## src/rtl/cpu_datapath_if.sv

```systemverilog
// Control strobes and observable register state for cpu_datapath.
// The sequencer drives through master; the datapath implements slave.
interface cpu_datapath_if #(parameter int WIDTH = 32);
  logic [15:0]        Rin;
  logic [15:0]        Rout;
  logic               HIin, LOin, PCin, IRin, Yin, Zin, MARin, MDRin;
  logic               HIout, LOout, Zhighout, Zlowout, PCout, MDRout, InPortout, Cout;
  logic               IncPC, ADD, SUB, AND, OR, SHR, SHRA, SHL, ROR, ROL, NEG, NOT, MUL, DIV;
  logic               Read;
  logic [WIDTH-1:0]   Mdatain;

  logic [WIDTH-1:0]   R [16];
  logic [WIDTH-1:0]   HI, LO, PC_out, IR, MAR, Y;
  logic [2*WIDTH-1:0] Z;
  logic [WIDTH-1:0]   BusMuxOut_signal;

  modport master (
    output Rin, Rout,
    output HIin, LOin, PCin, IRin, Yin, Zin, MARin, MDRin,
    output HIout, LOout, Zhighout, Zlowout, PCout, MDRout, InPortout, Cout,
    output IncPC, ADD, SUB, AND, OR, SHR, SHRA, SHL, ROR, ROL, NEG, NOT, MUL, DIV,
    output Read, Mdatain,
    input  R, HI, LO, PC_out, IR, MAR, Y, Z, BusMuxOut_signal
  );

  modport slave (
    input  Rin, Rout,
    input  HIin, LOin, PCin, IRin, Yin, Zin, MARin, MDRin,
    input  HIout, LOout, Zhighout, Zlowout, PCout, MDRout, InPortout, Cout,
    input  IncPC, ADD, SUB, AND, OR, SHR, SHRA, SHL, ROR, ROL, NEG, NOT, MUL, DIV,
    input  Read, Mdatain,
    output R, HI, LO, PC_out, IR, MAR, Y, Z, BusMuxOut_signal
  );
endinterface

```

## src/rtl/cpu_datapath.sv

```systemverilog
// Bus-based CPU datapath: register file, special registers, shared bus mux and ALU.
// Define MULDIV_EN to build the signed multiplier/divider; otherwise MUL/DIV yield zero.
module cpu_datapath #(
  parameter int WIDTH = 32
) (
  input  logic           clock,
  input  logic           clear,
  cpu_datapath_if.slave  dp
);

  localparam int SW = $clog2(WIDTH);

  logic [WIDTH-1:0]   gpr [16];
  logic [WIDTH-1:0]   hi, lo, pc, ir, mar, mdr, y;
  logic [2*WIDTH-1:0] z;

  logic [WIDTH-1:0]   bus_val;
  logic [WIDTH-1:0]   c_sext;
  logic [2*WIDTH-1:0] z_next;

  assign c_sext = {{(WIDTH-19){ir[18]}}, ir[18:0]};

  // Lowest-numbered GPR wins, then the special sources in fixed order
  always_comb begin
    bus_val = '0;
    if (|dp.Rout) begin
      for (int i = 15; i >= 0; i--) begin
        if (dp.Rout[i]) bus_val = gpr[i];
      end
    end
    else if (dp.HIout)     bus_val = hi;
    else if (dp.LOout)     bus_val = lo;
    else if (dp.Zhighout)  bus_val = z[2*WIDTH-1:WIDTH];
    else if (dp.Zlowout)   bus_val = z[WIDTH-1:0];
    else if (dp.PCout)     bus_val = pc;
    else if (dp.MDRout)    bus_val = mdr;
    else if (dp.InPortout) bus_val = '0;
    else if (dp.Cout)      bus_val = c_sext;
  end

  logic [WIDTH-1:0]   alu_a, alu_b;
  logic [SW-1:0]      sh;
  logic [2*WIDTH-1:0] rot_r, rot_l;

  assign alu_a = y;
  assign alu_b = bus_val;
  assign sh    = alu_b[SW-1:0];
  assign rot_r = {alu_a, alu_a} >> sh;
  assign rot_l = {alu_a, alu_a} << sh;

`ifdef MULDIV_EN
  logic signed [2*WIDTH-1:0] prod;
  logic signed [WIDTH-1:0]   quot, rem;
  logic                      div_ovf;

  assign prod    = $signed({{WIDTH{alu_a[WIDTH-1]}}, alu_a}) *
                   $signed({{WIDTH{alu_b[WIDTH-1]}}, alu_b});
  assign div_ovf = (alu_a == {1'b1, {(WIDTH-1){1'b0}}}) && (&alu_b);

  // Zero divisor and the single overflowing case are handled before the divider sees them
  always_comb begin
    quot = '0;
    rem  = '0;
    if (alu_b == '0) begin
      rem = $signed(alu_a);
    end
    else if (div_ovf) begin
      quot = $signed(alu_a);
    end
    else begin
      quot = $signed(alu_a) / $signed(alu_b);
      rem  = $signed(alu_a) % $signed(alu_b);
    end
  end
`endif

  always_comb begin
    z_next = '0;
    if      (dp.IncPC) z_next[WIDTH-1:0] = alu_b + 1'b1;
    else if (dp.ADD)   z_next[WIDTH-1:0] = alu_a + alu_b;
    else if (dp.SUB)   z_next[WIDTH-1:0] = alu_a - alu_b;
    else if (dp.AND)   z_next[WIDTH-1:0] = alu_a & alu_b;
    else if (dp.OR)    z_next[WIDTH-1:0] = alu_a | alu_b;
    else if (dp.SHR)   z_next[WIDTH-1:0] = alu_a >> sh;
    else if (dp.SHRA)  z_next[WIDTH-1:0] = WIDTH'($signed(alu_a) >>> sh);
    else if (dp.SHL)   z_next[WIDTH-1:0] = alu_a << sh;
    else if (dp.ROR)   z_next[WIDTH-1:0] = rot_r[WIDTH-1:0];
    else if (dp.ROL)   z_next[WIDTH-1:0] = rot_l[2*WIDTH-1:WIDTH];
    else if (dp.NEG)   z_next[WIDTH-1:0] = -alu_b;
    else if (dp.NOT)   z_next[WIDTH-1:0] = ~alu_b;
`ifdef MULDIV_EN
    else if (dp.MUL)   z_next = prod;
    else if (dp.DIV)   z_next = {rem, quot};
`else
    else if (dp.MUL)   z_next = '0;
    else if (dp.DIV)   z_next = '0;
`endif
  end

  // Clear wins over every load enable; a register with both in and out set reloads its own value
  always_ff @(posedge clock) begin
    if (clear) begin
      for (int i = 0; i < 16; i++) gpr[i] <= '0;
      hi  <= '0;
      lo  <= '0;
      pc  <= '0;
      ir  <= '0;
      mar <= '0;
      mdr <= '0;
      y   <= '0;
      z   <= '0;
    end
    else begin
      for (int i = 0; i < 16; i++) begin
        if (dp.Rin[i]) gpr[i] <= bus_val;
      end
      if (dp.HIin)  hi  <= bus_val;
      if (dp.LOin)  lo  <= bus_val;
      if (dp.PCin)  pc  <= bus_val;
      if (dp.IRin)  ir  <= bus_val;
      if (dp.MARin) mar <= bus_val;
      if (dp.Yin)   y   <= bus_val;
      if (dp.MDRin) mdr <= dp.Read ? dp.Mdatain : bus_val;
      if (dp.Zin)   z   <= z_next;
    end
  end

  assign dp.R                = gpr;
  assign dp.HI               = hi;
  assign dp.LO               = lo;
  assign dp.PC_out           = pc;
  assign dp.IR               = ir;
  assign dp.MAR              = mar;
  assign dp.Y                = y;
  assign dp.Z                = z;
  assign dp.BusMuxOut_signal = bus_val;

endmodule

```

## src/flat_wrapper.sv

```systemverilog
// flat-port wrapper written by rule: the top's interface ports become plain ports
module cpu_datapath_flat 
#(
  parameter int WIDTH = 32
)
  (clock, clear, dp_Rin, dp_Rout, dp_HIin, dp_LOin, dp_PCin, dp_IRin, dp_Yin, dp_Zin, dp_MARin, dp_MDRin, dp_HIout, dp_LOout, dp_Zhighout, dp_Zlowout, dp_PCout, dp_MDRout, dp_InPortout, dp_Cout, dp_IncPC, dp_ADD, dp_SUB, dp_AND, dp_OR, dp_SHR, dp_SHRA, dp_SHL, dp_ROR, dp_ROL, dp_NEG, dp_NOT, dp_MUL, dp_DIV, dp_Read, dp_Mdatain, dp_R, dp_HI, dp_LO, dp_PC_out, dp_IR, dp_MAR, dp_Y, dp_Z, dp_BusMuxOut_signal);
  cpu_datapath_if #(.WIDTH(WIDTH)) dp_i ();
  input  logic clock;
  input  logic clear;
  input wire logic [$bits(dp_i.Rin)-1:0] dp_Rin;
  input wire logic [$bits(dp_i.Rout)-1:0] dp_Rout;
  input wire logic [$bits(dp_i.HIin)-1:0] dp_HIin;
  input wire logic [$bits(dp_i.LOin)-1:0] dp_LOin;
  input wire logic [$bits(dp_i.PCin)-1:0] dp_PCin;
  input wire logic [$bits(dp_i.IRin)-1:0] dp_IRin;
  input wire logic [$bits(dp_i.Yin)-1:0] dp_Yin;
  input wire logic [$bits(dp_i.Zin)-1:0] dp_Zin;
  input wire logic [$bits(dp_i.MARin)-1:0] dp_MARin;
  input wire logic [$bits(dp_i.MDRin)-1:0] dp_MDRin;
  input wire logic [$bits(dp_i.HIout)-1:0] dp_HIout;
  input wire logic [$bits(dp_i.LOout)-1:0] dp_LOout;
  input wire logic [$bits(dp_i.Zhighout)-1:0] dp_Zhighout;
  input wire logic [$bits(dp_i.Zlowout)-1:0] dp_Zlowout;
  input wire logic [$bits(dp_i.PCout)-1:0] dp_PCout;
  input wire logic [$bits(dp_i.MDRout)-1:0] dp_MDRout;
  input wire logic [$bits(dp_i.InPortout)-1:0] dp_InPortout;
  input wire logic [$bits(dp_i.Cout)-1:0] dp_Cout;
  input wire logic [$bits(dp_i.IncPC)-1:0] dp_IncPC;
  input wire logic [$bits(dp_i.ADD)-1:0] dp_ADD;
  input wire logic [$bits(dp_i.SUB)-1:0] dp_SUB;
  input wire logic [$bits(dp_i.AND)-1:0] dp_AND;
  input wire logic [$bits(dp_i.OR)-1:0] dp_OR;
  input wire logic [$bits(dp_i.SHR)-1:0] dp_SHR;
  input wire logic [$bits(dp_i.SHRA)-1:0] dp_SHRA;
  input wire logic [$bits(dp_i.SHL)-1:0] dp_SHL;
  input wire logic [$bits(dp_i.ROR)-1:0] dp_ROR;
  input wire logic [$bits(dp_i.ROL)-1:0] dp_ROL;
  input wire logic [$bits(dp_i.NEG)-1:0] dp_NEG;
  input wire logic [$bits(dp_i.NOT)-1:0] dp_NOT;
  input wire logic [$bits(dp_i.MUL)-1:0] dp_MUL;
  input wire logic [$bits(dp_i.DIV)-1:0] dp_DIV;
  input wire logic [$bits(dp_i.Read)-1:0] dp_Read;
  input wire logic [$bits(dp_i.Mdatain)-1:0] dp_Mdatain;
  output wire logic [$bits(dp_i.R)-1:0] dp_R;
  output wire logic [$bits(dp_i.HI)-1:0] dp_HI;
  output wire logic [$bits(dp_i.LO)-1:0] dp_LO;
  output wire logic [$bits(dp_i.PC_out)-1:0] dp_PC_out;
  output wire logic [$bits(dp_i.IR)-1:0] dp_IR;
  output wire logic [$bits(dp_i.MAR)-1:0] dp_MAR;
  output wire logic [$bits(dp_i.Y)-1:0] dp_Y;
  output wire logic [$bits(dp_i.Z)-1:0] dp_Z;
  output wire logic [$bits(dp_i.BusMuxOut_signal)-1:0] dp_BusMuxOut_signal;
  assign dp_i.Rin = dp_Rin;
  assign dp_i.Rout = dp_Rout;
  assign dp_i.HIin = dp_HIin;
  assign dp_i.LOin = dp_LOin;
  assign dp_i.PCin = dp_PCin;
  assign dp_i.IRin = dp_IRin;
  assign dp_i.Yin = dp_Yin;
  assign dp_i.Zin = dp_Zin;
  assign dp_i.MARin = dp_MARin;
  assign dp_i.MDRin = dp_MDRin;
  assign dp_i.HIout = dp_HIout;
  assign dp_i.LOout = dp_LOout;
  assign dp_i.Zhighout = dp_Zhighout;
  assign dp_i.Zlowout = dp_Zlowout;
  assign dp_i.PCout = dp_PCout;
  assign dp_i.MDRout = dp_MDRout;
  assign dp_i.InPortout = dp_InPortout;
  assign dp_i.Cout = dp_Cout;
  assign dp_i.IncPC = dp_IncPC;
  assign dp_i.ADD = dp_ADD;
  assign dp_i.SUB = dp_SUB;
  assign dp_i.AND = dp_AND;
  assign dp_i.OR = dp_OR;
  assign dp_i.SHR = dp_SHR;
  assign dp_i.SHRA = dp_SHRA;
  assign dp_i.SHL = dp_SHL;
  assign dp_i.ROR = dp_ROR;
  assign dp_i.ROL = dp_ROL;
  assign dp_i.NEG = dp_NEG;
  assign dp_i.NOT = dp_NOT;
  assign dp_i.MUL = dp_MUL;
  assign dp_i.DIV = dp_DIV;
  assign dp_i.Read = dp_Read;
  assign dp_i.Mdatain = dp_Mdatain;
  assign dp_R = {>>{dp_i.R}};
  assign dp_HI = dp_i.HI;
  assign dp_LO = dp_i.LO;
  assign dp_PC_out = dp_i.PC_out;
  assign dp_IR = dp_i.IR;
  assign dp_MAR = dp_i.MAR;
  assign dp_Y = dp_i.Y;
  assign dp_Z = dp_i.Z;
  assign dp_BusMuxOut_signal = dp_i.BusMuxOut_signal;
  cpu_datapath #(.WIDTH(WIDTH)) u_core (.clock(clock), .clear(clear), .dp(dp_i));
endmodule
```

## config.mk

```make
export PLATFORM = asap7
export DESIGN_NAME = cpu_datapath_flat
export DESIGN_NICKNAME = d
export VERILOG_FILES = /design/src/rtl/cpu_datapath_if.sv /design/src/rtl/cpu_datapath.sv /design/src/flat_wrapper.sv
export SDC_FILE = /design/constraint.sdc
export NUM_CORES = 2
export LEC_CHECK = 0
export BUFFER_PORTS_ARGS = -buffer_cell BUFx2_ASAP7_75t_R
export CAP_MARGIN = 5
export CORE_MARGIN = 1
export CORE_UTILIZATION = 55
export CORNER = TC
export CTS_CLUSTER_SIZE = 12
export DETAILED_ROUTE_END_ITERATION = 12
export PLACE_DENSITY = 0.83
export SLEW_MARGIN = 20
export SYNTH_ARGS = -nofsm -noshare
export SYNTH_HDL_FRONTEND = slang
export SYNTH_SLANG_ARGS = --single-unit
```

## constraint.sdc

```tcl
# times in ps, capacitances in fF
create_clock -name clock -period 1630 [get_ports clock]
set_input_delay 163 -clock clock [delete_from_list [all_inputs] [get_ports clock]]
set_output_delay 163 -clock clock [all_outputs]
set_load 2 [all_outputs]
```

==> summary.md <==
| Metric | Value |
|---|---|
| Core ar. | about 0.0014 mm2 |
| Async set or reset register ratio after synthesis | 0% |
| Sequential share of power | a little over a third |
| Hold Path Class | flop to flop |
| Wire length per cell | ~4.3 um |
| DR iter-0 viols | 2796 |
| GP Congestion | 0.713 |
| Area delta synth->final | 8.92% |
| Worst setup EP type | flop |
| Slew @ Worst Pin | between 300 and 400 ps |
| Compound-Gate Fraction of Synth Area | between 30% and 40% |
| TNS Setup | 0 ps |
| CTS buffer count | between 70 and 80 |
| GR Layer Usage M3 | between 40% and 50% |
| Placed Area | slightly above 800 um2 |
| CP startpoint kind | input pin |
| 1st-pass router iterations | 6 |
| Final period util | around 73% |
| Fin. max-slew vios | 43 |
| Largest net degree at the start of global routing | approximately 190 |
| Most common cell after layout, fill and taps aside | OA211x2 |
| Logic pwr share | between 30% and 40% |
| Seq/Total Area, Yosys | between 20% and 30% |
| Most frequent cells in the layout | OA211x2 (1001), BUFx2 (862), INVx1 (842) |
| Die Area | 0.00157 mm2 |
| Top_reg_cell synth | DFFHQNx1 |
| Main combinational cell family by area after synthesis | compound AO/OA/AOI/OAI gates |
| Max-cap violations | 0 |
| Status | finished with violations |
| RSZ-0062 raised after global routing | false |
| Final Setup Violations | 0 |
| Clock share of power | 29.3% |
| IO Port Bufs | around 860 |
| Ant diodes | 0 |
| Die span in x | around 40 um |
| XOR/XNOR Fraction of Synth Area | around 2.6% |
| Rel. slew slack | -12.9% |
| Clock net sink count | between 700 and 800 |
| Row Count | roughly 140 |
| CP arrival | roughly 1300 ps |
| Nets@finish | 7206 |
| Peak VDD IR | between 0.0015 and 0.002 V |
| Pre-CTS setup slack | around 390 ps |
| Avg Inst Size Synth | roughly 0.12 um2 |
| Largest register FFs | ~500 |
| Final non-filler cell area | between 800 and 900 um2 |
| Net Sw Frac | a little over a third |
| Adder-cell share of the synthesized area | less than 1% |
| Psw | around 0.65 mW |
| Synth Register Bits | around 770 |
| Fmax | approximately 0.84 GHz |
| Share of layout cells above drive strength 1 | approximately two fifths |
| Worst Path Required | ~1700 ps |
| Clock Tree Buf Depth | 3 |
| Grt ovf | 0 |
| Leak | 727 nW |
| Critical path class | input pin to flop |
| Synth cell types | 51 |
| Fin cells | around 7500 |
| M4 Use GR | 14.6% |
| Total power | between 1.5 and 2 mW |
| Die height | between 30 and 40 um |
| Critical path fanouts, max | 38 |
| CTS resizes | 0 |
| Placed cell count | roughly 7300 |
| First-pass GRT wire length | between 40000 and 50000 um |
| Vias per cell | 9.93 |
| ANT nets after route | 0 |
| Number of global-route vias before repair | slightly above 60000 |
| Simple-Gate Fraction of Synth Area | between 20 and 25% |
| Post-DP HPWL | around 23000 um |
| Skew final | approximately 23 ps |
| M3 routed WL | 13700 um |
| Fin. Hold Viols | 0 |
| Post-cts hold buffer count | 0 |
| M2 WL | 7640 um |
| Cell Pwr Density | 2200 mW/mm2 |
| Int Pwr | between 1 and 1.5 mW |
| Via Count | between 70000 and 80000 |
| Total track usage | 22.8% |
| Post-CTS Setup Inserts | 0 |
| Total wire length | approximately 32000 um |
| CTS tree | done |
| Routed length on M4 | a little over 7000 um |
| Failing checks | max-slew violations |
| Final worst setup slack | between 400 and 500 ps |
| Min Tclk post-route | roughly 1200 ps |
| Initial Utilization | 55.6% |
| M2 Usage GRT | 43.7% |
| DRC | 0 |
| Gr busiest metal | M2 |
| Mapped Cells | around 6700 |
| Post-synthesis cell area | 777 um2 |
| Later-pin clock latency in the skew report | roughly 120 ps |
| Root buf cell | BUFx8 |
| Top Ports | about 900 |
| Clk pin slew, worst setup/hold paths | 12 ps |
| Syn. warnings | 1 |
| CTS H-tree lvls | 3 |
==> per-layer routing <==
metal  vias to the layer above  part of all wire [%]
M1                       24200                     -
M2                       38000                    24
M3                        9858                    43
M4                        1810                    23
M5                         135                   8.9
M6                          14                  0.84
M7                           -                  0.12
==> metrics by stage <==
step	hold slack [ps]	utilization (%)
after detailed placement	58.8	57.9
after floorplan	56.5	-
after CTS	60.1	59.7
after global routing	61.5	60.5
after global placement	59.6	57.9
final	60.1	60.5
==> kinds of logic after synthesis <==
family                     Yosys count
xor gates and xnor gates           126
DFF                                768
and+or+nand+nor                   1881
adders and majority gates           49
other                                1
buffers and inverters             1577
AOI/OAI and AO/OA                 2311
==> critical path, stage by stage <==
cell and delay, ps:
BUFx2 15, BUFx3 43, OR2x2 81, OR4x1 57
OR3x1 63, AO221x1 64, AND2x2 48, AND2x2 73
BUFx3 73, FAx1 65, OA31x2 49, OA31x2 32
OA31x2 35, FAx1 26, INVx1 23, MAJx2 29
AO21x1 27, OA21x2 28, OA21x2 24, OA21x2 25
OA31x2 35, AOI22x1 13, XNOR2x2 27, OA21x2 23
AO221x1 36, OA211x2 40, AOI211x1 17
==> area by class of cell <==
| type | instances | area [um2] |
|---|---|---|
| fill | 7021 | 552 |
| multi-input combinational | 4367 | 464 |
| sequential | 768 | 224 |
| timing repair buffer | 988 | 82.7 |
| inverter | 875 | 38.8 |
| clock buffer | 75 | 22.5 |
| tap | 346 | 10.1 |
| clock inverter | 8 | 3.62 |
| tie | 32 | 1.40 |
==> power by group through the flow <==
stage | logic (mW) | registers, mW | clock network, mW
after floorplan | 0.501 | 0.655 | 0
after global placement | 0.625 | 0.667 | 0
after detailed placement | 0.631 | 0.669 | 0
after CTS | 0.633 | 0.655 | 0.536
after global routing | 0.666 | 0.657 | 0.555
final | 0.658 | 0.657 | 0.546
==> worst paths after layout <==
check,slack [ps],cells after the start,to,start
worst max-delay path,446,27,u_core.dp.Z[27],dp_Rout[8]
worst min-delay path,60,1,u_core.mdr[15],u_core.mdr[15]
worst max register to register,614,26,u_core.dp.Z[27],u_core.dp.R[33]
worst min register to register,60,1,u_core.mdr[15],u_core.mdr[15]
==> cell usage after synthesis (all sizes together), types with 111 or more instances <==
| cell type | count | area, um2 |
|---|---|---|
| AND2 | 120 | 10.6 |
| AND3 | 201 | 17.6 |
| AO21 | 446 | 39.0 |
| AO221 | 173 | 25.2 |
| BUF | 702 | 51.5 |
| DFFHQN | 768 | 224 |
| INV | 875 | 38.3 |
| NAND2 | 820 | 71.8 |
| OA21 | 354 | 36.1 |
| OA211 | 1001 | 117 |
| OR3 | 464 | 40.6 |
| XNOR2 | 111 | 17.8 |
No activity file was read; power rests on OpenSTA's default activity.
